## src/rtl/fir_engine_mc.sv

```systemverilog
// Time-multiplexed multi-channel FIR core.
// One serially loaded coefficient bank and one MAC are shared by Channels
// independent delay lines. Each accepted sample takes NTaps+2 cycles:
// one accept cycle, NTaps MAC cycles and one output/saturation cycle.

// Per-channel delay line: shifts the new sample into tap 0 on shift_en.
module fir_engine_mc_dline #(
    parameter int DataWidth = 12,
    parameter int NTaps     = 8
) (
    input  logic                                clk,
    input  logic                                reset,
    input  logic                                shift_en,
    input  logic [DataWidth-1:0]                din,
    output logic [NTaps-1:0][DataWidth-1:0]     taps
);

    logic [NTaps-1:0][DataWidth-1:0] taps_q;
    logic [NTaps-1:0][DataWidth-1:0] taps_d;

    // Next delay-line contents: older samples move one tap further out.
    always_comb begin
        taps_d = taps_q;
        if (shift_en) begin
            taps_d = {taps_q[NTaps-2:0], din};
        end
    end

    // Delay-line storage, cleared by reset.
    always_ff @(posedge clk) begin
        if (!reset) begin
            taps_q <= '0;
        end else begin
            taps_q <= taps_d;
        end
    end

    assign taps = taps_q;

endmodule

// Shared-MAC FIR engine with saturation, bypass, coefficient chain and overrun flag.
module fir_engine_mc #(
    parameter int DataWidth  = 12,
    parameter int CoeffWidth = 12,
    parameter int NTaps      = 8,
    parameter int Channels   = 2,
    parameter int ChWidth    = (Channels > 1) ? $clog2(Channels) : 1
) (
    input  logic                        clk,
    input  logic                        reset,
    input  logic                        start,
    input  logic [ChWidth-1:0]          ch,
    input  logic signed [DataWidth-1:0] x,
    input  logic                        bypass,
    input  logic                        lock,
    input  logic                        coeff_load_in,
    input  logic                        coeff_in,
    output logic                        coeff_out,
    output logic                        busy,
    output logic                        done,
    output logic signed [DataWidth-1:0] y,
    output logic [ChWidth-1:0]          y_ch,
    output logic                        sat,
    output logic                        overrun
);

    localparam int AccWidth  = DataWidth + CoeffWidth + $clog2(NTaps);
    localparam int ProdWidth = DataWidth + CoeffWidth;
    localparam int TapWidth  = $clog2(NTaps);
    localparam int CBits     = NTaps * CoeffWidth;

    // Clamp limits expressed at accumulator width so comparisons stay signed.
    localparam logic signed [AccWidth-1:0] YMax = AccWidth'((1 <<< (DataWidth - 1)) - 1);
    localparam logic signed [AccWidth-1:0] YMin = ~YMax;

    typedef enum logic [1:0] {
        IDLE = 2'd0,
        MAC  = 2'd1,
        OUT  = 2'd2
    } state_t;

    // ------------------------------------------------------------------
    // Coefficient shift chain
    // ------------------------------------------------------------------
    logic [CBits-1:0]                    c_q;
    logic [CBits-1:0]                    c_d;
    logic [NTaps-1:0][CoeffWidth-1:0]    coeff;

    // Shift one bit in MSB-first, only while the update window is open.
    always_comb begin
        c_d = c_q;
        if (coeff_load_in && lock) begin
            c_d = {c_q[CBits-2:0], coeff_in};
        end
    end

    // Coefficient bank register.
    always_ff @(posedge clk) begin
        if (!reset) begin
            c_q <= '0;
        end else begin
            c_q <= c_d;
        end
    end

    // Packed-array view with the same bit layout: coeff[k] = C[k*CoeffWidth +: CoeffWidth].
    assign coeff     = c_q;
    assign coeff_out = c_q[CBits-1];

    // ------------------------------------------------------------------
    // Control state
    // ------------------------------------------------------------------
    state_t                          state_q, state_d;
    logic [TapWidth-1:0]             tap_q, tap_d;
    logic signed [AccWidth-1:0]      acc_q, acc_d;
    logic [ChWidth-1:0]              ch_q, ch_d;
    logic                            byp_q, byp_d;
    logic signed [DataWidth-1:0]     x_q, x_d;
    logic                            busy_q, busy_d;
    logic                            done_q, done_d;
    logic signed [DataWidth-1:0]     y_q, y_d;
    logic [ChWidth-1:0]              y_ch_q, y_ch_d;
    logic                            sat_q, sat_d;
    logic                            overrun_q, overrun_d;

    logic                            ch_ok;
    logic                            accept;

    assign ch_ok  = int'(ch) < Channels;
    assign accept = start && !lock && ch_ok && (state_q == IDLE);

    // ------------------------------------------------------------------
    // Delay lines, one per channel; only the addressed channel shifts.
    // ------------------------------------------------------------------
    logic [Channels-1:0]                             shift_en;
    logic [Channels-1:0][NTaps-1:0][DataWidth-1:0]   taps_all;

    for (genvar g = 0; g < Channels; g++) begin : g_ch
        assign shift_en[g] = accept && (int'(ch) == g);

        fir_engine_mc_dline #(
            .DataWidth (DataWidth),
            .NTaps     (NTaps)
        ) u_dline (
            .clk      (clk),
            .reset    (reset),
            .shift_en (shift_en[g]),
            .din      (x),
            .taps     (taps_all[g])
        );
    end

    // ------------------------------------------------------------------
    // Datapath: one tap product per MAC cycle, then shift/clamp.
    // ------------------------------------------------------------------
    logic signed [DataWidth-1:0]     d_sel;
    logic signed [CoeffWidth-1:0]    c_sel;
    logic signed [ProdWidth-1:0]     prod;
    logic signed [AccWidth-1:0]      prod_ext;
    logic signed [AccWidth-1:0]      acc_shr;

    assign d_sel    = taps_all[ch_q][tap_q];
    assign c_sel    = coeff[tap_q];
    assign prod     = d_sel * c_sel;
    assign prod_ext = {{(AccWidth - ProdWidth){prod[ProdWidth-1]}}, prod};
    // Arithmetic shift drops the Q1.(CoeffWidth-1) fraction, rounding toward -inf.
    assign acc_shr  = acc_q >>> (CoeffWidth - 1);

    // Next-state and output logic for IDLE -> MAC -> OUT -> IDLE.
    always_comb begin
        state_d   = state_q;
        tap_d     = tap_q;
        acc_d     = acc_q;
        ch_d      = ch_q;
        byp_d     = byp_q;
        x_d       = x_q;
        busy_d    = busy_q;
        done_d    = 1'b0;
        y_d       = y_q;
        y_ch_d    = y_ch_q;
        sat_d     = sat_q;
        overrun_d = overrun_q;

        case (state_q)
            IDLE: begin
                if (accept) begin
                    ch_d    = ch;
                    byp_d   = bypass;
                    x_d     = x;
                    acc_d   = '0;
                    tap_d   = '0;
                    busy_d  = 1'b1;
                    state_d = MAC;
                end
            end
            MAC: begin
                if (lock) begin
                    // Coefficient update window opened: abandon this sample.
                    busy_d  = 1'b0;
                    state_d = IDLE;
                end else begin
                    acc_d = acc_q + prod_ext;
                    tap_d = tap_q + 1'b1;
                    if (tap_q == TapWidth'(NTaps - 1)) begin
                        state_d = OUT;
                    end
                end
            end
            OUT: begin
                if (lock) begin
                    busy_d  = 1'b0;
                    state_d = IDLE;
                end else begin
                    if (byp_q) begin
                        y_d   = x_q;
                        sat_d = 1'b0;
                    end else if (acc_shr > YMax) begin
                        y_d   = YMax[DataWidth-1:0];
                        sat_d = 1'b1;
                    end else if (acc_shr < YMin) begin
                        y_d   = YMin[DataWidth-1:0];
                        sat_d = 1'b1;
                    end else begin
                        y_d   = acc_shr[DataWidth-1:0];
                        sat_d = 1'b0;
                    end
                    y_ch_d  = ch_q;
                    done_d  = 1'b1;
                    busy_d  = 1'b0;
                    state_d = IDLE;
                end
            end
            default: begin
                busy_d  = 1'b0;
                state_d = IDLE;
            end
        endcase

        // A valid start that arrives while the engine is occupied is lost.
        if (start && !lock && ch_ok && (state_q != IDLE)) begin
            overrun_d = 1'b1;
        end
    end

    // FSM and result registers.
    always_ff @(posedge clk) begin
        if (!reset) begin
            state_q   <= IDLE;
            tap_q     <= '0;
            acc_q     <= '0;
            ch_q      <= '0;
            byp_q     <= 1'b0;
            x_q       <= '0;
            busy_q    <= 1'b0;
            done_q    <= 1'b0;
            y_q       <= '0;
            y_ch_q    <= '0;
            sat_q     <= 1'b0;
            overrun_q <= 1'b0;
        end else begin
            state_q   <= state_d;
            tap_q     <= tap_d;
            acc_q     <= acc_d;
            ch_q      <= ch_d;
            byp_q     <= byp_d;
            x_q       <= x_d;
            busy_q    <= busy_d;
            done_q    <= done_d;
            y_q       <= y_d;
            y_ch_q    <= y_ch_d;
            sat_q     <= sat_d;
            overrun_q <= overrun_d;
        end
    end

    assign busy    = busy_q;
    assign done    = done_q;
    assign y       = y_q;
    assign y_ch    = y_ch_q;
    assign sat     = sat_q;
    assign overrun = overrun_q;

endmodule

```

## config.mk

```make
export PLATFORM = asap7
export DESIGN_NAME = fir_engine_mc
export DESIGN_NICKNAME = d
export VERILOG_FILES = /design/src/rtl/fir_engine_mc.sv
export SDC_FILE = /design/constraint.sdc
export NUM_CORES = 1
export LEC_CHECK = 0
export BUFFER_PORTS_ARGS = -buffer_cell BUFx2_ASAP7_75t_R
export CORE_ASPECT_RATIO = 0.6
export CORE_MARGIN = 2
export CORE_UTILIZATION = 70
export CORNER = BC
export CTS_BUF_LIST = BUFx8_ASAP7_75t_R
export CTS_CLUSTER_DIAMETER = 50
export DETAILED_ROUTE_END_ITERATION = 6
export GPL_ROUTABILITY_DRIVEN = 0
export GPL_TIMING_DRIVEN = 0
export PLACE_DENSITY = 0.95
export SYNTH_ARGS = -nofsm -noshare
export SYNTH_HDL_FRONTEND = slang
export SYNTH_SLANG_ARGS = --single-unit
```

## constraint.sdc

```tcl
# times in ps, capacitances in fF
create_clock -name clk -period 2030 [get_ports clk]
set_input_delay 203 -clock clk [delete_from_list [all_inputs] [get_ports clk]]
set_output_delay 203 -clock clk [all_outputs]
set_load 3 [all_outputs]
```

## asap7_excerpts/config.mk

```make
# Some lines of asap7/config.mk
# A value set with ?= is a default, which the design's own settings replace.
export DONT_USE_CELLS          = *x1p*_ASAP7* *xp*_ASAP7*
export DONT_USE_CELLS          += SDF* ICG*
export MIN_ROUTING_LAYER       ?= M2
export MIN_CLK_ROUTING_LAYER   ?= M4
export MAX_ROUTING_LAYER       ?= M7
```

## asap7_excerpts/tech.lef

```lef
# Some lines of asap7/lef/asap7_tech_1x_201209.lef
LAYER M1
  TYPE ROUTING ;
  DIRECTION VERTICAL ;
  PITCH 0.036 ;
  WIDTH 0.018 ;
END M1
LAYER M2
  TYPE ROUTING ;
  DIRECTION HORIZONTAL ;
  WIDTH 0.018 ;
  PITCH 0.045 0.036 ;
END M2
LAYER M3
  TYPE ROUTING ;
  DIRECTION VERTICAL ;
  PITCH 0.036 ;
  WIDTH 0.018 ;
END M3
LAYER M4
  TYPE ROUTING ;
  DIRECTION HORIZONTAL ;
  PITCH 0.048 ;
  WIDTH 0.024 ;
END M4
LAYER M5
  TYPE ROUTING ;
  DIRECTION VERTICAL ;
  PITCH 0.048 ;
  WIDTH 0.024 ;
END M5
LAYER M6
  TYPE ROUTING ;
  DIRECTION HORIZONTAL ;
  PITCH 0.064 ;
  WIDTH 0.032 ;
END M6
LAYER M7
  TYPE ROUTING ;
  DIRECTION VERTICAL ;
  PITCH 0.064 ;
  WIDTH 0.032 ;
  TYPE ROUTING ;
  DIRECTION VERTICAL ;
END M7
# Some lines of asap7/lef/asap7sc7p5t_28_R_1x_220121a.lef
SITE asap7sc7p5t
  CLASS CORE ;
  SIZE 0.054 BY 0.270 ;
END asap7sc7p5t
```

## asap7_excerpts/setRC.tcl

```tcl
# Some lines of asap7/setRC.tcl
# kohm/um and fF/um, for estimates until the routed wires are extracted.
set_layer_rc -layer M2 -resistance 4.62311E-02 -capacitance 1.84542E-01
set_layer_rc -layer M3 -resistance 3.63251E-02 -capacitance 1.53955E-01
set_layer_rc -layer M4 -resistance 2.03083E-02 -capacitance 1.89434E-01
set_layer_rc -layer M5 -resistance 1.93005E-02 -capacitance 1.71593E-01
set_layer_rc -layer M6 -resistance 1.18619E-02 -capacitance 1.76146E-01
set_layer_rc -layer M7 -resistance 1.25311E-02 -capacitance 1.47030E-01
set_wire_rc -signal -resistance 3.23151E-02 -capacitance 1.73323E-01
set_wire_rc -clock -resistance 5.13971E-02 -capacitance 1.44549E-01
```

## asap7_excerpts/cells.lib

```liberty
/* An excerpt, not the whole library; the values are those that the flow read. It holds, for a
   selection of cell families, the type with the most total area after synthesis of run 1. Some
   cells of the worst setup path after synthesis of run 1 are included. Delay tables are given for
   some arcs of that path, cut to the rows and columns near its slews and loads. Where several
   tables fit an arc's edges, the slowest sets its delay; tables that set no delay on this path are
   left out. Further tables are examples, with their first few index points only. Units and nominal
   conditions, the same in each file, are given once. Other cells, attributes and tables are
   omitted. */
/* asap7/lib/NLDM/asap7sc7p5t_AO_RVT_FF_nldm_211120.lib.gz */
library (asap7sc7p5t_AO_RVT_FF_nldm_211120) {
  delay_model : table_lookup;
  capacitive_load_unit (1,ff);
  leakage_power_unit : "1pW";
  time_unit : "1ps";
  voltage_unit : "1V";
  input_threshold_pct_fall : 50;
  input_threshold_pct_rise : 50;
  nom_temperature : 0;
  nom_voltage : 0.77;
  output_threshold_pct_fall : 50;
  output_threshold_pct_rise : 50;
  slew_lower_threshold_pct_fall : 10;
  slew_lower_threshold_pct_rise : 10;
  slew_upper_threshold_pct_fall : 90;
  slew_upper_threshold_pct_rise : 90;
  operating_conditions (PVT_0P77V_0C) {
    process : 1;
    temperature : 0;
    voltage : 0.77;
  }
  lu_table_template (delay_template_7x7_x1) {
    variable_1 : input_net_transition;
    variable_2 : total_output_net_capacitance;
  }
  cell (AO31x2_ASAP7_75t_R) {
    area : 0.23328;
    pin (Y) {
      direction : output;
      function : "(A1 * A2 * A3) + (B)";
      timing () {
        related_pin : "A3";
        timing_sense : positive_unate;
        timing_type : combinational;
        cell_rise (delay_template_7x7_x1) {
          index_1 ("10, 20");
          index_2 ("1.44, 2.88, 5.76");
          values ( \
            "16.613, 19.1624, 23.5453", \
            "17.8137, 20.3745, 24.7741" \
          );
        }
      }
    }
    pin (A1) {
      direction : input;
      capacitance : 1.23661;
    }
    pin (A2) {
      direction : input;
      capacitance : 1.15767;
    }
    pin (A3) {
      direction : input;
      capacitance : 1.1476;
    }
    pin (B) {
      direction : input;
      capacitance : 0.995971;
    }
  }
}
/* asap7/lib/NLDM/asap7sc7p5t_INVBUF_RVT_FF_nldm_220122.lib.gz */
library (asap7sc7p5t_INVBUF_RVT_FF_nldm_211120) {
  lu_table_template (delay_template_7x7_x1) {
    variable_1 : input_net_transition;
    variable_2 : total_output_net_capacitance;
  }
  cell (BUFx2_ASAP7_75t_R) {
    area : 0.0729;
    pin (Y) {
      direction : output;
      function : "A";
      timing () {
        related_pin : "A";
        timing_sense : positive_unate;
        timing_type : combinational;
        cell_rise (delay_template_7x7_x1) {
          index_1 ("5, 10, 20, 40, 80");
          index_2 ("2.88, 5.76, 11.52, 23.04");
          values ( \
            "15.1458, 19.2469, 27.0069, 42.2618", \
            "16.6819, 20.7855, 28.5441, 43.7948", \
            "19.4002, 23.4934, 31.2509, 46.5124", \
            "23.184, 27.2907, 35.1222, 50.3904", \
            "28.1015, 32.3042, 40.0777, 55.4388" \
          );
        }
      }
    }
    pin (A) {
      direction : input;
      capacitance : 0.577042;
    }
  }
  cell (INVx1_ASAP7_75t_R) {
    area : 0.04374;
    leakage_power () {
      value : 32.6162;
    }
    pin (Y) {
      direction : output;
      function : "!A";
    }
    pin (A) {
      direction : input;
      capacitance : 0.683716;
    }
  }
}
/* asap7/lib/NLDM/asap7sc7p5t_OA_RVT_FF_nldm_211120.lib.gz */
library (asap7sc7p5t_OA_RVT_FF_nldm_211120) {
  lu_table_template (delay_template_7x7_x1) {
    variable_1 : input_net_transition;
    variable_2 : total_output_net_capacitance;
  }
  cell (OA211x2_ASAP7_75t_R) {
    area : 0.11664;
    leakage_power () {
      value : 109.87;
    }
    pin (Y) {
      direction : output;
      function : "(A1 * B * C) + (A2 * B * C)";
    }
    pin (A1) {
      direction : input;
      capacitance : 0.541166;
    }
    pin (A2) {
      direction : input;
      capacitance : 0.570419;
    }
    pin (B) {
      direction : input;
      capacitance : 0.437017;
    }
    pin (C) {
      direction : input;
      capacitance : 0.447261;
    }
  }
  cell (OA21x2_ASAP7_75t_R) {
    area : 0.10206;
    pin (Y) {
      direction : output;
      function : "(A1 * B) + (A2 * B)";
      timing () {
        related_pin : "A1";
        timing_sense : positive_unate;
        timing_type : combinational;
        cell_fall (delay_template_7x7_x1) {
          index_1 ("5, 10");
          index_2 ("1.44, 2.88");
          values ( \
            "16.9888, 19.4744", \
            "18.0556, 20.5361" \
          );
        }
      }
    }
    pin (A1) {
      direction : input;
      capacitance : 0.618357;
    }
    pin (A2) {
      direction : input;
      capacitance : 0.64849;
    }
    pin (B) {
      direction : input;
      capacitance : 0.636321;
    }
  }
}
/* asap7/lib/NLDM/asap7sc7p5t_SIMPLE_RVT_FF_nldm_211120.lib.gz */
library (asap7sc7p5t_SIMPLE_RVT_FF_nldm_250407) {
  lu_table_template (delay_template_7x7) {
    variable_1 : input_net_transition;
    variable_2 : total_output_net_capacitance;
  }
  cell (AND2x2_ASAP7_75t_R) {
    area : 0.08748;
    pin (Y) {
      direction : output;
      function : "(A * B)";
      timing () {
        related_pin : "A";
        timing_sense : positive_unate;
        timing_type : combinational;
        cell_fall (delay_template_7x7) {
          index_1 ("5, 10, 20");
          index_2 ("1.44, 2.88");
          values ( \
            "14.7889, 17.0451", \
            "16.4898, 18.7461", \
            "19.8157, 22.0731" \
          );
        }
      }
    }
    pin (A) {
      direction : input;
      capacitance : 0.565527;
    }
    pin (B) {
      direction : input;
      capacitance : 0.577011;
    }
  }
  cell (FAx1_ASAP7_75t_R) {
    area : 0.20412;
    cell_leakage_power : 145.43;
    leakage_power () {
      value : 145.43;
    }
    pin (CON) {
      direction : output;
      function : "(!A * !B) + (!A * !CI) + (!B * !CI)";
    }
    pin (SN) {
      direction : output;
      function : "(A * B * !CI) + (A * !B * CI) + (!A * B * CI) + (!A * !B * !CI)";
    }
    pin (A) {
      direction : input;
      capacitance : 2.04328;
    }
    pin (B) {
      direction : input;
      capacitance : 2.24198;
    }
    pin (CI) {
      direction : input;
      capacitance : 1.65129;
    }
  }
  cell (NAND2x1_ASAP7_75t_R) {
    area : 0.08748;
    cell_leakage_power : 73.0228;
    leakage_power () {
      value : 73.0228;
    }
    pin (Y) {
      direction : output;
      function : "(!A) + (!B)";
      timing () {
        related_pin : "A";
        timing_sense : negative_unate;
        timing_type : combinational;
        cell_fall (delay_template_7x7) {
          index_1 ("10, 20, 40");
          index_2 ("0.72, 1.44");
          values ( \
            "6.52672, 8.19198", \
            "7.63134, 9.55224", \
            "8.94421, 11.3913" \
          );
        }
      }
    }
    pin (A) {
      direction : input;
      capacitance : 1.07898;
    }
    pin (B) {
      direction : input;
      capacitance : 1.08055;
    }
  }
  cell (OR3x1_ASAP7_75t_R) {
    area : 0.08748;
    pin (Y) {
      direction : output;
      function : "(A) + (B) + (C)";
      timing () {
        related_pin : "C";
        timing_sense : positive_unate;
        timing_type : combinational;
        cell_fall (delay_template_7x7) {
          index_1 ("10, 20");
          index_2 ("0.72, 1.44");
          values ( \
            "20.6325, 23.1986", \
            "22.3352, 24.8895" \
          );
        }
      }
    }
    pin (A) {
      direction : input;
      capacitance : 0.653695;
    }
    pin (B) {
      direction : input;
      capacitance : 0.613187;
    }
    pin (C) {
      direction : input;
      capacitance : 0.646268;
    }
  }
  cell (XNOR2x2_ASAP7_75t_R) {
    area : 0.16038;
    pin (Y) {
      direction : output;
      function : "(A * B) + (!A * !B)";
      timing () {
        related_pin : "A";
        timing_sense : negative_unate;
        timing_type : combinational;
        when : "!B";
        cell_fall (delay_template_7x7) {
          index_1 ("20, 40, 80");
          index_2 ("1.44, 2.88");
          values ( \
            "28.2334, 30.7988", \
            "31.4746, 34.0404", \
            "35.9253, 38.4857" \
          );
        }
      }
    }
    pin (A) {
      direction : input;
      capacitance : 1.08224;
    }
    pin (B) {
      direction : input;
      capacitance : 1.01434;
    }
  }
}
/* asap7/lib/NLDM/asap7sc7p5t_SEQ_RVT_FF_nldm_220123.lib */
library (asap7sc7p5t_SEQ_RVT_FF_nldm_220123) {
  power_lut_template (passive_power_template_7x1) {
    variable_1 : input_transition_time;
  }
  cell (DFFHQNx1_ASAP7_75t_R) {
    area : 0.2916;
    leakage_power () {
      value : 150.698;
    }
    pin (QN) {
      direction : output;
      function : "IQN";
    }
    pin (CLK) {
      direction : input;
      capacitance : 0.52201;
      internal_power () {
        when : "(!D * !QN)";
        fall_power (passive_power_template_7x1) {
          index_1 ("5, 10");
          values ( \
            "0.729938, 0.724046" \
          );
        }
      }
    }
    pin (D) {
      direction : input;
      capacitance : 0.62135;
    }
    ff (IQN,IQNN) {
      clocked_on : "CLK";
      next_state : "!D";
    }
  }
}
```

## Cells and area after synthesis of run 1, for the excerpt's cell types

Instances and area:

| cell | count | total area (sq um) |
|---|---|---|
| DFFHQNx1 | 351 | 102.352 |
| OA211x2 | 444 | 51.788 |
| NAND2x1 | 368 | 32.193 |
| FAx1 | 149 | 30.414 |
| INVx1 | 477 | 20.864 |
| BUFx2 | 196 | 14.288 |
| XNOR2x2 | 84 | 13.472 |
| OR3x1 | 111 | 9.710 |
| AND2x2 | 86 | 7.523 |
| OA21x2 | 60 | 6.124 |
| AO31x2 | 1 | 0.233 |
| types not in the excerpt (34) | 471 | 48.653 |
| all cells | 2,798 | 337.614 |

## Worst setup path after synthesis of run 1, arc by arc

Ideal clock, no wire load.

- Path kind: flip-flop to flip-flop
- Clock arrival at the launching flip-flop: 0.0 ps

Arc by arc:

| cell | arc | edges | input transition (ps) | fanout | output load (fF) | arc delay (ps) |
|---|---|---|---|---|---|---|
| DFFHQNx1 | CLK -> QN | rise -> rise | 0.0 | 2 | 3.69 | 43.6 |
| BUFx12f | A -> Y | rise -> rise | 30.4 | 10 | 12.91 | 19.8 |
| BUFx12f | A -> Y | rise -> rise | 11.8 | 10 | 9.28 | 14.9 |
| BUFx2 | A -> Y | rise -> rise | 9.2 | 10 | 7.57 | 23.0 |
| BUFx2 | A -> Y | rise -> rise | 25.3 | 10 | 8.22 | 27.8 |
| BUFx2 | A -> Y | rise -> rise | 27.4 | 10 | 7.56 | 27.3 |
| BUFx2 | A -> Y | rise -> rise | 25.6 | 10 | 6.65 | 25.8 |
| BUFx2 | A -> Y | rise -> rise | 22.9 | 10 | 9.27 | 28.8 |
| BUFx2 | A -> Y | rise -> rise | 30.4 | 10 | 6.13 | 26.0 |
| NAND2x1 | A -> Y | rise -> fall | 21.5 | 1 | 0.43 | 6.9 |
| OA211x2 | B -> Y | fall -> fall | 9.2 | 1 | 0.62 | 25.3 |
| OA21x2 | A1 -> Y | fall -> fall | 9.2 | 1 | 0.63 | 16.5 |
| [... 11 more ...] | - | - | - | - | - | - |
| XNOR2x2 | A -> Y | rise -> fall | 76.2 | 3 | 2.66 | 37.7 |
| OR3x1 | C -> Y | fall -> fall | 13.0 | 2 | 1.10 | 22.5 |
| AND2x2 | A -> Y | fall -> fall | 11.7 | 2 | 1.26 | 16.8 |
| INVx1 | A -> Y | fall -> rise | 6.9 | 3 | 2.31 | 10.0 |
| OR4x1 | D -> Y | rise -> rise | 15.7 | 2 | 1.72 | 17.1 |
| AO31x2 | A3 -> Y | rise -> rise | 13.0 | 1 | 0.62 | 15.5 |
| AO22x2 | A2 -> Y | rise -> rise | 7.4 | 3 | 2.79 | 19.9 |
| OA21x2 | A1 -> Y | rise -> rise | 13.1 | 2 | 1.74 | 18.7 |
| OA21x2 | B -> Y | rise -> rise | 9.6 | 4 | 3.61 | 20.7 |
| OA21x2 | A1 -> Y | rise -> rise | 15.0 | 1 | 1.68 | 19.1 |
| XNOR2x1 | B -> Y | rise -> rise | 9.5 | 1 | 0.44 | 14.6 |
| AO32x1 | B2 -> Y | rise -> rise | 9.6 | 1 | 0.62 | 17.1 |

- Data arrival time: 862.0 ps
- Required time: 2,014.6 ps
- Slack: 1,152.7 ps

==> results_dict.tcl, run 1 <==
set metrics [dict create \
    tns_ps 0 \
    fp.dieArea_sq_um 680 \
    regToRegSetupSlack_ps 1017 \
    syn_inst 2798 \
    cts_tree "done" \
    rows 62 \
    drtPass1Iterations 6 \
    hold_depth 2 \
    routed_wirelength_mm 8.94 \
    grt_usage_pct 15.5 \
    cts.sink_count 351 \
    synth_async_sr_flop_share_pct 0 \
    start_util_pct 71.3 \
    synth_area_leader_cell "DFFHQNx1_ASAP7_75t_R" \
    yosys-top-cells-area "DFFHQNx1_ASAP7_75t_R, OA211x2_ASAP7_75t_R, NAND2x1_ASAP7_75t_R" \
    final.period_utilization_pct 49.9 \
    diodes 0 \
    worst_ir_drop_vdd_mv 1.02 \
    grt_first_pass_wirelength_mm 13.3 \
    io-pin-count 38 \
    worst_path_most_repeated_cell "BUFx2_ASAP7_75t_R" \
    hold_path.startpoint "g_ch[1].u_dline.taps[19]$_SDFFE_PN0P_" \
    clock_insertion_delay_at_the_later_pin_of_the_skew_report_ps 66 \
    drt-vias-per-instance 8.64 \
    cts_hold_buf 0 \
    ys_ff_latch 351 \
    r2r_end "acc_q[25]$_SDFFE_PN0P_" \
    synth_cell_types 45 \
    maximum_number_of_pins_on_one_net_before_global_route_repair 13 \
    dpl.hpwl_mm 6.94 \
    cellLeakagePower_uw 0.254 \
    synth.cell_area_sq_um 338 \
    routedWlPerCell_microns 2.93 \
    dieWidth_microns 32.4 \
    slew-limit-headroom_pct 37.8 \
    worst_path_max_delay_cell "FAx1_ASAP7_75t_R" \
    synth_warnings 1 \
    layout_min_cycle_time_ps 1013 \
    postLayoutSetupSlackWorst_ps 1017 \
    maximum_level_of_the_cts_h_tree 2 \
    ys.flop_type "DFFHQNx1_ASAP7_75t_R" \
    criticalPathCategory "flip-flop to flip-flop" \
    power.sequential.fraction_pct 38.2 \
    drive_gt1_share_pct 37.2 \
    core_area_sq_um 474 \
    place.port_buffers 35 \
    fmax_achieved_mhz 987 \
    power_switching_share_pct 33.1 \
    max_slew.worst_pin.slew_ps 199 \
    critPathMaxStageDelay_ps 80 \
    comb_power_share_pct 35.5 \
    synth_area_per_cell_sq_um 0.121 \
    synth-seq-area-share_pct 30.3 \
    post_cts.repair.setup_buffers 0 \
    critPathArrivalTime_ps 1072 \
    preCtsSetupSlack_ps 1041 \
    min_delay_worst_endpoint "g_ch[1].u_dline.taps[31]$_SDFFE_PN0P_" \
    intPower_uw 508 \
    min_path_type "flip-flop to flip-flop" \
    synth_fp_nets 2967 \
    unrepaired_setup_endpoints_after_global_routing "false" \
    dr_total_vias 26368 \
    endpoint_class_of_the_critical_path "flip-flop" \
    worst_setup_hold_path_clk_slew_ps 13 \
    setup_violations 0 \
    globalRouteOverflowTotal 0 \
    final_antenna_net_count 0 \
    cell_area_power_density_nw_per_um2 2150 \
    timing.critical_path.required_ps 2088 \
    cts_buffer_depth 3 \
    maxCapViolations 0 \
    worstReg2RegStart "tap_q[0]$_SDFFE_PN0P_" \
    die_h_microns 21.0 \
    finalHoldViolCount 0 \
    switching_power_uw 251 \
    cts_buffers 38 \
    timing_max_transition_violations_final 0 \
    syn2layout_area_growth_pct 4.75 \
    timing.clock.skew_ps 5.00 \
    worst_r2r_path_depth 33 \
    vias_in_the_first_global_route 23855 \
    drcViolationCount 0 \
    clock_tree.root_cell "BUFx8_ASAP7_75t_R" \
    cts-resized-gates 0 \
    finish.net_count 3042 \
    netlist.area_leader.share_pct 30.3 \
    clock_power_share_pct 26.3 \
    worstPathMaxFanout 10 \
    detailed_router_s_first_iteration_violation_count 1118 \
    worstSetupStartpointType "flip-flop" \
    outcome "complete, no violations" \
]
metal layers:
metal / wire length (microns) / vias to the layer above / track usage (%)
M1: - / 8988 / -
M2: 2500 / 13617 / 35.8
M3: 3780 / 3342 / 27.6
M4: 2350 / 363 / 10.4
M5: 243 / 54 / 2.58
M6: 68 / 4 / 0.287
M7: 2 / - / 0.0418
power by group through the flow:
stage / Sequential [uW] / Clock, uW / Combinational [uW]
2_1_floorplan: 296 / 0 / 239
3_3_place_gp: 298 / 0 / 261
3_5_place_dp: 298 / 0 / 265
4_1_cts: 290 / 197 / 266
5_1_grt: 291 / 205 / 278
6_report: 290 / 200 / 270
cell type report:
cell class	count	area, sq um
Buffer	208	16.0
Clock buffer	46	8.05
Clock inverter	18	0.875
Fill cell	2077	120
Inverter	478	20.9
Multi-Input combinational cell	1761	198
Sequential cell	351	102
Tap cell	156	4.55
Timing Repair Buffer	35	2.55
synth_stat cells, types with 27 or more instances:
master / number
FAx1_ASAP7_75t_R: 149
BUFx2_ASAP7_75t_R: 196
XNOR2x2_ASAP7_75t_R: 84
OA21x2_ASAP7_75t_R: 60
NOR2x1_ASAP7_75t_R: 98
AND3x1_ASAP7_75t_R: 28
AO21x1_ASAP7_75t_R: 132
DFFHQNx1_ASAP7_75t_R: 351
OA211x2_ASAP7_75t_R: 444
OR2x2_ASAP7_75t_R: 62
NAND2x1_ASAP7_75t_R: 368
OR3x1_ASAP7_75t_R: 111
INVx1_ASAP7_75t_R: 477
XOR2x2_ASAP7_75t_R: 27
AND2x2_ASAP7_75t_R: 86
cells by family after synthesis:
logic type | Yosys count | share of synthesized area [%]
AND/OR/NAND/NOR | 782 | 20.5
AO/OA/AOI/OAI | 699 | 23.2
buffers and inverters | 686 | 10.9
flip-flops | 351 | 30.3
adder cells (fa/ha/maj) | 164 | 9.59
XOR/XNOR | 116 | 5.53
worst max-delay path: cells and delay by family (launching register included):
family	cells	cell delay [ps]
flip-flops	1	49
AO/OA/AOI/OAI	7	166
buffers and inverters	12	313
adder cells (fa/ha/maj)	5	265
XOR/XNOR	2	51
AND/OR/NAND/NOR	7	134
registers in the layout, indices dropped and copies added (netlist names), 2 cells and up:
signal / count
g_ch.u_dline.taps: 192
c_q: 96
acc_q: 27
x_q: 12
y: 12
tap_q: 3
state_q: 2
placed cells by master, fill, tap and decap left out, types with 6 or more instances in the layout:
cell type and instances:
OA211x2_ASAP7_75t_R 444, XOR2x2_ASAP7_75t_R 27, NAND2x1_ASAP7_75t_R 368, OAI21x1_ASAP7_75t_R 8, FAx1_ASAP7_75t_R 149, AOI21x1_ASAP7_75t_R 13, BUFx8_ASAP7_75t_R 46, MAJx2_ASAP7_75t_R 15
AND3x1_ASAP7_75t_R 28, AO221x1_ASAP7_75t_R 6, BUFx3_ASAP7_75t_R 7, AO22x1_ASAP7_75t_R 9, XNOR2x2_ASAP7_75t_R 84, BUFx2_ASAP7_75t_R 231, OA21x2_ASAP7_75t_R 60, AND4x1_ASAP7_75t_R 6
AND2x2_ASAP7_75t_R 86, OAI22x1_ASAP7_75t_R 8, OR4x1_ASAP7_75t_R 15, AO21x1_ASAP7_75t_R 132, DFFHQNx1_ASAP7_75t_R 351, OR3x1_ASAP7_75t_R 111, OR2x2_ASAP7_75t_R 62, AO32x1_ASAP7_75t_R 7
NOR2x1_ASAP7_75t_R 98, INVx1_ASAP7_75t_R 492
worst max path at each step:
stage                          startpoint                endpoint  slack (ps)  cells after the start
detailed placement  tap_q[0]$_SDFFE_PN0P_  acc_q[25]$_SDFFE_PN0P_        1041                     33
finish              tap_q[0]$_SDFFE_PN0P_  acc_q[25]$_SDFFE_PN0P_        1017                     33
global placement    tap_q[0]$_SDFFE_PN0P_  acc_q[25]$_SDFFE_PN0P_        1051                     30
floorplan           tap_q[0]$_SDFFE_PN0P_  acc_q[26]$_SDFFE_PN0P_        1153                     34
CTS                 tap_q[0]$_SDFFE_PN0P_  acc_q[25]$_SDFFE_PN0P_        1041                     30
global route        tap_q[0]$_SDFFE_PN0P_  acc_q[25]$_SDFFE_PN0P_         999                     30
through the flow:
stage	hold WS, ps	power, uW	instance area [sq um]	utilization [%]	instances
finish	50.8	760	354	74.7	3053
global route	52.5	773	354	74.7	3053
CTS	50.6	753	354	74.7	3053
detailed placement	51.4	563	345	72.8	2989
global placement	50.6	558	345	72.8	2989
floorplan	49.8	535	338	-	2798
Note: power is estimated with default switching activity, not from simulation.
==> inputs of run 2 (changes only) <==
--- a/config.mk
+++ b/config.mk
@@ -8,14 +8,14 @@
 export BUFFER_PORTS_ARGS = -buffer_cell BUFx2_ASAP7_75t_R
 export CORE_ASPECT_RATIO = 0.6
 export CORE_MARGIN = 2
-export CORE_UTILIZATION = 70
+export CORE_UTILIZATION = 59
 export CORNER = BC
 export CTS_BUF_LIST = BUFx8_ASAP7_75t_R
 export CTS_CLUSTER_DIAMETER = 50
 export DETAILED_ROUTE_END_ITERATION = 6
 export GPL_ROUTABILITY_DRIVEN = 0
 export GPL_TIMING_DRIVEN = 0
-export PLACE_DENSITY = 0.95
+export PLACE_DENSITY = 0.86
 export SYNTH_ARGS = -nofsm -noshare
 export SYNTH_HDL_FRONTEND = slang
 export SYNTH_SLANG_ARGS = --single-unit
==> constraint.sdc (replaced) <==
# times in ps, capacitances in fF
create_clock -name clk -period 920 [get_ports clk]
set_input_delay 92 -clock clk [delete_from_list [all_inputs] [get_ports clk]]
set_output_delay 92 -clock clk [all_outputs]
set_load 3 [all_outputs]
==> run 2 against run 1 <==
Compared with the run above: via count fell by 0.39%; count of clock-buffer cells in the layout unchanged; fmax up 12%; worst setup slack worse by 1000 ps; critical path depth decreased by 4; utilization shrank 12 points; power up 120%; largest cell class unchanged; highest routed layer is now M6.
==> results_dict.tcl, run 2 (same netlist as run 1, synthesis figures left out) <==
set metrics [dict create \
    grt_usage_pct 13.3 \
    finalPower_uw 1680 \
    maximum_number_of_pins_on_one_net_before_global_route_repair 29 \
    maxCapViolations 0 \
    preCtsSetupSlack_ps -74.4 \
    r2r_end "acc_q[25]$_SDFFE_PN0P_" \
    routed_wirelength_mm 8.96 \
    m4WireLength_mm 2.25 \
    clock_power_share_pct 26.2 \
    globalRouteOverflowTotal 0 \
    vias_in_the_first_global_route 23327 \
    min_delay_worst_endpoint "byp_q$_SDFFE_PN0P_" \
    hold_depth 2 \
    power.sequential.fraction_pct 38.0 \
    clock_tree.root_cell "BUFx8_ASAP7_75t_R" \
    drt-vias-per-instance 8.55 \
    regToRegSetupSlack_ps 17 \
    drtPass1Iterations 4 \
    detailed_router_s_first_iteration_violation_count 804 \
    worst_path_max_delay_cell "FAx1_ASAP7_75t_R" \
    start_util_pct 59.7 \
    timing_max_transition_violations_final 0 \
    dr_total_vias 26265 \
    max_slew.worst_pin.slew_ps 196 \
    diodes 0 \
    syn2layout_area_growth_pct 5.08 \
    dpl.hpwl_mm 7.09 \
    routedWlPerCell_microns 2.92 \
    worstPathMaxFanout 28 \
    clock_insertion_delay_at_the_later_pin_of_the_skew_report_ps 67 \
    critPathArrivalTime_ps 961 \
    cts_hold_buf 0 \
    min_path_type "input port to flip-flop" \
    maximum_level_of_the_cts_h_tree 2 \
    die_h_microns 22.5 \
    fmax_achieved_mhz 1110 \
    largest_register_ffs 192 \
    timing.clock.skew_ps 4.80 \
    final_antenna_net_count 0 \
    cts_tree "done" \
    criticalPathCategory "flip-flop to flip-flop" \
    grt_first_pass_wirelength_mm 13.3 \
    setup_violations 0 \
    hold_path.startpoint "bypass" \
    timing.critical_path.required_ps 978 \
    comb_power_share_pct 35.8 \
    rows 68 \
    switching_power_uw 556 \
    cts_buffer_depth 3 \
    io-pin-count 38 \
    postLayoutSetupSlackWorst_ps 16.8 \
    worst_path_most_repeated_cell "FAx1_ASAP7_75t_R" \
    top_signal_layer_used "M6" \
    outcome "complete, no violations" \
    drcViolationCount 0 \
    m3RoutedLength_mm 3.71 \
    final_cell_mix "INVx1_ASAP7_75t_R, OA211x2_ASAP7_75t_R, NAND2x1_ASAP7_75t_R, DFFHQNx1_ASAP7_75t_R, BUFx2_ASAP7_75t_R" \
    worst_setup_hold_path_clk_slew_ps 13 \
    endpoint_class_of_the_critical_path "flip-flop" \
    worst_r2r_path_depth 29 \
    dieWidth_microns 34.9 \
    finish.utilization_pct 62.8 \
    finalHoldViolCount 0 \
    worst_ir_drop_vdd_mv 1.98 \
    place.port_buffers 35 \
    worstSetupStartpointType "flip-flop" \
    cellLeakagePower_uw 0.255 \
    critPathMaxStageDelay_ps 59 \
    slew-limit-headroom_pct 38.7 \
    layout_commonest_cell "INVx1_ASAP7_75t_R" \
    worstReg2RegStart "tap_q[0]$_SDFFE_PN0P_" \
    cts.sink_count 351 \
    cts_buffers 37 \
    cell_area_power_density_nw_per_um2 4750 \
    intPower_uw 1130 \
    finish.net_count 3049 \
    layout_min_cycle_time_ps 903 \
    fill_cells 2665 \
    drive_gt1_share_pct 37.6 \
    power_switching_share_pct 33.0 \
    fp.dieArea_sq_um 786 \
    core_area_sq_um 565 \
    final.period_utilization_pct 98.2 \
    detail_route.wirelength.m2_mm 2.81 \
]
[run 2: changes by cell type in the layout (fill, tap and decap cells not counted), sizes merged]
cell	previous run	this run
BUF	289	297
INV	496	492
[run 2: power groups by stage]
stage	sequential [uW]	combinational, uW	clock (uW)
2_1_floorplan	654	526	0
3_3_place_gp	657	577	0
3_5_place_dp	658	586	0
4_1_cts	641	595	436
5_1_grt	642	623	454
6_report	640	603	441
[run 2: critical path, delay by kind of cell, from the launching register on]
family | cells | cell delay [ps]
xor+xnor | 1 | 17
simple gates | 5 | 106
flops | 1 | 51
fa+ha+maj | 6 | 284
buf+inv | 10 | 239
compound gates | 7 | 167
[run 2: layout make-up]
class	count	area [sq um]	area share, %
buffer	206	15.9	4.48
clock buffer	46	8.05	2.27
clock inverter	14	0.758	0.214
inverter	478	20.9	5.90
multi-input combinational	1761	198	55.9
sequential	351	102	28.9
tap	171	4.99	1.41
timing repair buffer	45	3.43	0.966
[run 2: how the worst max path moves through the flow]
stage | start | cells past startpoint | to
after floorplan | tap_q[0]$_SDFFE_PN0P_ | 34 | acc_q[26]$_SDFFE_PN0P_
after global placement | tap_q[0]$_SDFFE_PN0P_ | 30 | acc_q[25]$_SDFFE_PN0P_
after detailed placement | tap_q[0]$_SDFFE_PN0P_ | 30 | acc_q[25]$_SDFFE_PN0P_
after CTS | tap_q[0]$_SDFFE_PN0P_ | 28 | acc_q[25]$_SDFFE_PN0P_
after global routing | tap_q[0]$_SDFFE_PN0P_ | 28 | acc_q[25]$_SDFFE_PN0P_
final | tap_q[0]$_SDFFE_PN0P_ | 29 | acc_q[25]$_SDFFE_PN0P_
[run 2: stage by stage]
stage	cell area, sq um	hold slack [ps]	std cells	TNS [ps]
detailed placement	345	51.6	3004	-795
CTS	354	46.8	3068	0
floorplan	338	49.8	2798	0
global placement	345	50.7	3004	-660
global route	355	47.4	3072	-2.11
finish	355	49.2	3072	0
[run 2: what timing repair did]
item | 4_1_cts | 5_1_grt
pin swaps | 7 | 12
resized for setup | 2 | 3
endpoints found under the setup margin | 17 | 3
setup buffers | 6 | 4
[run 2: layer usage]
layer / global-route usage [%] / vias up
M7: 0 / -
M6: 0.223 / 0
M5: 1.48 / 26
M4: 7.86 / 233
M3: 22.9 / 3056
M2: 33.0 / 13951
M1: - / 8999
==> inputs of run 3 (changes only) <==
--- a/config.mk
+++ b/config.mk
@@ -18,4 +18,6 @@
 export PLACE_DENSITY = 0.86
 export SYNTH_ARGS = -nofsm -noshare
 export SYNTH_HDL_FRONTEND = slang
+export SYNTH_HIERARCHICAL = 1
+export SYNTH_MINIMUM_KEEP_SIZE = 0
 export SYNTH_SLANG_ARGS = --single-unit
==> run 3 against run 2 <==
Compared with the run above: fmax down 0.28%; critical path depth rose by 3; flip-flop and latch count unchanged; worst setup slack got worse by 2.5 ps; highest routed layer unchanged; first-iteration DRC count grew 4.9%.
==> results_dict.tcl, run 3 <==
set metrics [dict create \
    drcViolationCount 0 \
    hold_depth 1 \
    instances_no_fill 3144 \
    largest_register_ffs 192 \
    worst_path_most_repeated_cell "FAx1_ASAP7_75t_R" \
    globalRouteOverflowTotal 0 \
    worstReg2RegStart "ch_q$_SDFFE_PN0P_" \
    intPower_uw 1040 \
    m3RoutedLength_mm 3.51 \
    synth_area_per_cell_sq_um 0.120 \
    final_antenna_net_count 0 \
    synth_async_sr_flop_share_pct 0 \
    dpl.cell_count 3071 \
    detail_route.wirelength.m2_mm 2.93 \
    timing_max_transition_violations_final 0 \
    endpoint_class_of_the_critical_path "flip-flop" \
    hold_path.startpoint "y[8]$_SDFFE_PN0P_" \
    finish.utilization_pct 63.4 \
    top_count_cell_post_synth "INVx1_ASAP7_75t_R" \
    core_area_sq_um 572 \
    cts_buffer_depth 3 \
    fmax_achieved_mhz 1100 \
    max_slew.worst_pin.slew_ps 95.4 \
    fp.dieArea_sq_um 800 \
    critPathMaxStageDelay_ps 58 \
    timing.clock.skew_ps 6.78 \
    dieWidth_microns 35.2 \
    maximum_level_of_the_cts_h_tree 2 \
    cts.sink_count 351 \
    tns_ps 0 \
    power_switching_share_pct 31.2 \
    drive_gt1_share_pct 38.8 \
    worst_setup_path_startpoint "ch_q$_SDFFE_PN0P_" \
    synth-seq-area-share_pct 29.7 \
    dr_total_vias 25595 \
    grt_usage_pct 12.7 \
    syn2layout_area_growth_pct 5.16 \
    routed_wirelength_mm 8.64 \
    final_cell_mix "INVx1_ASAP7_75t_R, NAND2x1_ASAP7_75t_R, OA211x2_ASAP7_75t_R, DFFHQNx1_ASAP7_75t_R, AND2x2_ASAP7_75t_R" \
    cts_hold_buf 0 \
    diodes 0 \
    outcome "complete, no violations" \
    power.sequential.fraction_pct 42.1 \
    clock_tree.root_cell "BUFx8_ASAP7_75t_R" \
    maximum_number_of_pins_on_one_net_before_global_route_repair 29 \
    cellLeakagePower_uw 0.266 \
    min_path_type "flip-flop to flip-flop" \
    synth_cell_types 45 \
    die_h_microns 22.7 \
    layout_min_cycle_time_ps 906 \
    cts_buffers 38 \
    postLayoutSetupSlackWorst_ps 14.2 \
    maxCapViolations 0 \
    clock_power_share_pct 29.9 \
    finish.net_count 3114 \
    timing.critical_path.required_ps 981 \
    comb_power_share_pct 28.0 \
    slew-limit-headroom_pct 70.2 \
    start_util_pct 60.3 \
    switching_power_uw 472 \
    netlist.area_leader.share_pct 29.7 \
    regToRegSetupSlack_ps 14 \
    detailed_router_s_first_iteration_violation_count 843 \
    yosys-top-cells-area "DFFHQNx1_ASAP7_75t_R, OA211x2_ASAP7_75t_R, NAND2x1_ASAP7_75t_R" \
    drtPass1Iterations 5 \
    worst_ir_drop_vdd_mv 1.94 \
    finalHoldViolCount 0 \
    critPathArrivalTime_ps 967 \
    grt_first_pass_wirelength_mm 12.8 \
    setup_violations 0 \
    cell_area_power_density_nw_per_um2 4180 \
    synth_commonest_cells "INVx1_ASAP7_75t_R, NAND2x1_ASAP7_75t_R, OA211x2_ASAP7_75t_R" \
    place.port_buffers 36 \
    synth_area_leader_cell "DFFHQNx1_ASAP7_75t_R" \
    dpl.hpwl_mm 6.96 \
    vias_in_the_first_global_route 22946 \
    worst_path_max_delay_cell "FAx1_ASAP7_75t_R" \
    clock_insertion_delay_at_the_later_pin_of_the_skew_report_ps 70 \
    worstPathMaxFanout 10 \
    rows 68 \
    final.period_utilization_pct 98.5 \
    criticalPathCategory "flip-flop to flip-flop" \
    synth_warnings 34 \
    r2r_end "acc_q[26]$_SDFFE_PN0P_" \
    routedWlPerCell_microns 2.75 \
    synth.cell_area_sq_um 345 \
    layout_commonest_cell "INVx1_ASAP7_75t_R" \
    stdcell_area_sq_um 363 \
    min_delay_worst_endpoint "y[8]$_SDFFE_PN0P_" \
    worst_setup_hold_path_clk_slew_ps 14 \
    ys.flop_type "DFFHQNx1_ASAP7_75t_R" \
    io-pin-count 38 \
    worst_r2r_path_depth 32 \
    drt-vias-per-instance 8.14 \
    worstSetupStartpointType "flip-flop" \
    preCtsSetupSlack_ps -74.3 \
    unrepaired_setup_endpoints_after_global_routing "false" \
    m4WireLength_mm 2.05 \
    dpl_cell_area_sq_um 353 \
    syn_inst 2864 \
    synth_fp_nets 3033 \
    cts_tree "done" \
    ys_ff_latch 351 \
]
[run 3: cell types whose count changed in the layout (fill, tap and decap cells not counted), moves of 27 or more]
cell / before / now
AND2x2_ASAP7_75t_R: 86 / 233
AO21x1_ASAP7_75t_R: 132 / 165
BUFx2_ASAP7_75t_R: 224 / 190
INVx1_ASAP7_75t_R: 485 / 512
NAND2x1_ASAP7_75t_R: 368 / 415
NOR2x1_ASAP7_75t_R: 98 / 67
OA211x2_ASAP7_75t_R: 444 / 365
OR3x1_ASAP7_75t_R: 111 / 41
[run 3: final cells by class]
class	count	area [sq um]
timing repair buffer	44	3.32
buffer	197	16.9
fill	2683	209
multi-input combinational	1811	204
sequential	351	102
inverter	502	22.0
clock buffer	46	8.05
tap	171	4.99
clock inverter	22	1.52
[run 3: critical path, delay by kind of cell, from the launching register on]
kind                     cells  cell delay, ps
buffers and inverters       12             259
adder cells (fa/ha/maj)      6             255
AO/OA/AOI/OAI                9             215
AND/OR/NAND/NOR              4              91
flip-flops                   1              39
XOR/XNOR                     1              17
[run 3: cell families (layout without fill, tap and decap cells)]
logic type	Yosys count	in the layout	synth area share (%)
AOI/OAI and AO/OA	670	670	22.0
xor gates and xnor gates	122	122	5.70
adders and majority gates	169	169	9.58
buffers and inverters	702	811	11.3
DFF	351	351	29.7
and+or+nand+nor	850	850	21.8
[run 3: power groups by stage]
stage / Clock [uW] / Combinational [uW] / Sequential [uW]
floorplan: 0 / 369 / 651
global placement: 0 / 409 / 654
detailed placement: 0 / 414 / 655
CTS: 452 / 417 / 638
global route: 470 / 437 / 638
finish: 454 / 423 / 638
[run 3: repair_timing]
| item | 4_1_cts | 5_1_grt |
|---|---|---|
| setup buffers | 6 | 2 |
| gates cloned | 0 | 0 |
| endpoints found under the setup margin | 18 | 9 |
| hold endpoints to repair | 0 | 0 |
| resized for setup | 2 | 7 |
| pin swaps | 6 | 7 |
[run 3: worst max path at each step]
| stage | end | slack, ps | depth (start not counted) |
|---|---|---|---|
| 6_report | acc_q[26]$_SDFFE_PN0P_ | 14 | 32 |
| 2_1_floorplan | acc_q[26]$_SDFFE_PN0P_ | 41 | 32 |
| 4_1_cts | acc_q[26]$_SDFFE_PN0P_ | 17 | 32 |
| 5_1_grt | acc_q[26]$_SDFFE_PN0P_ | 4 | 32 |
| 3_3_place_gp | acc_q[26]$_SDFFE_PN0P_ | -64 | 32 |
| 3_5_place_dp | acc_q[26]$_SDFFE_PN0P_ | -74 | 32 |
[run 3: stage by stage]
| stage | total power [uW] | hold slack (ps) |
|---|---|---|
| finish | 1510 | 40.6 |
| global route | 1550 | 42.9 |
| CTS | 1510 | 40.8 |
| detailed placement | 1070 | 40.0 |
| global placement | 1060 | 40.4 |
| floorplan | 1020 | 39.0 |
[run 3: metal layers]
metal / vias up / share of wire, % / global-route usage [%]
M5: 20 / 1.5 / 1.22
M6: 0 / 0.16 / 0
M3: 2708 / 41 / 21.5
M2: 13655 / 34 / 32.2
M1: 9025 / - / -
M7: - / 0 / 0
M4: 187 / 24 / 7.66
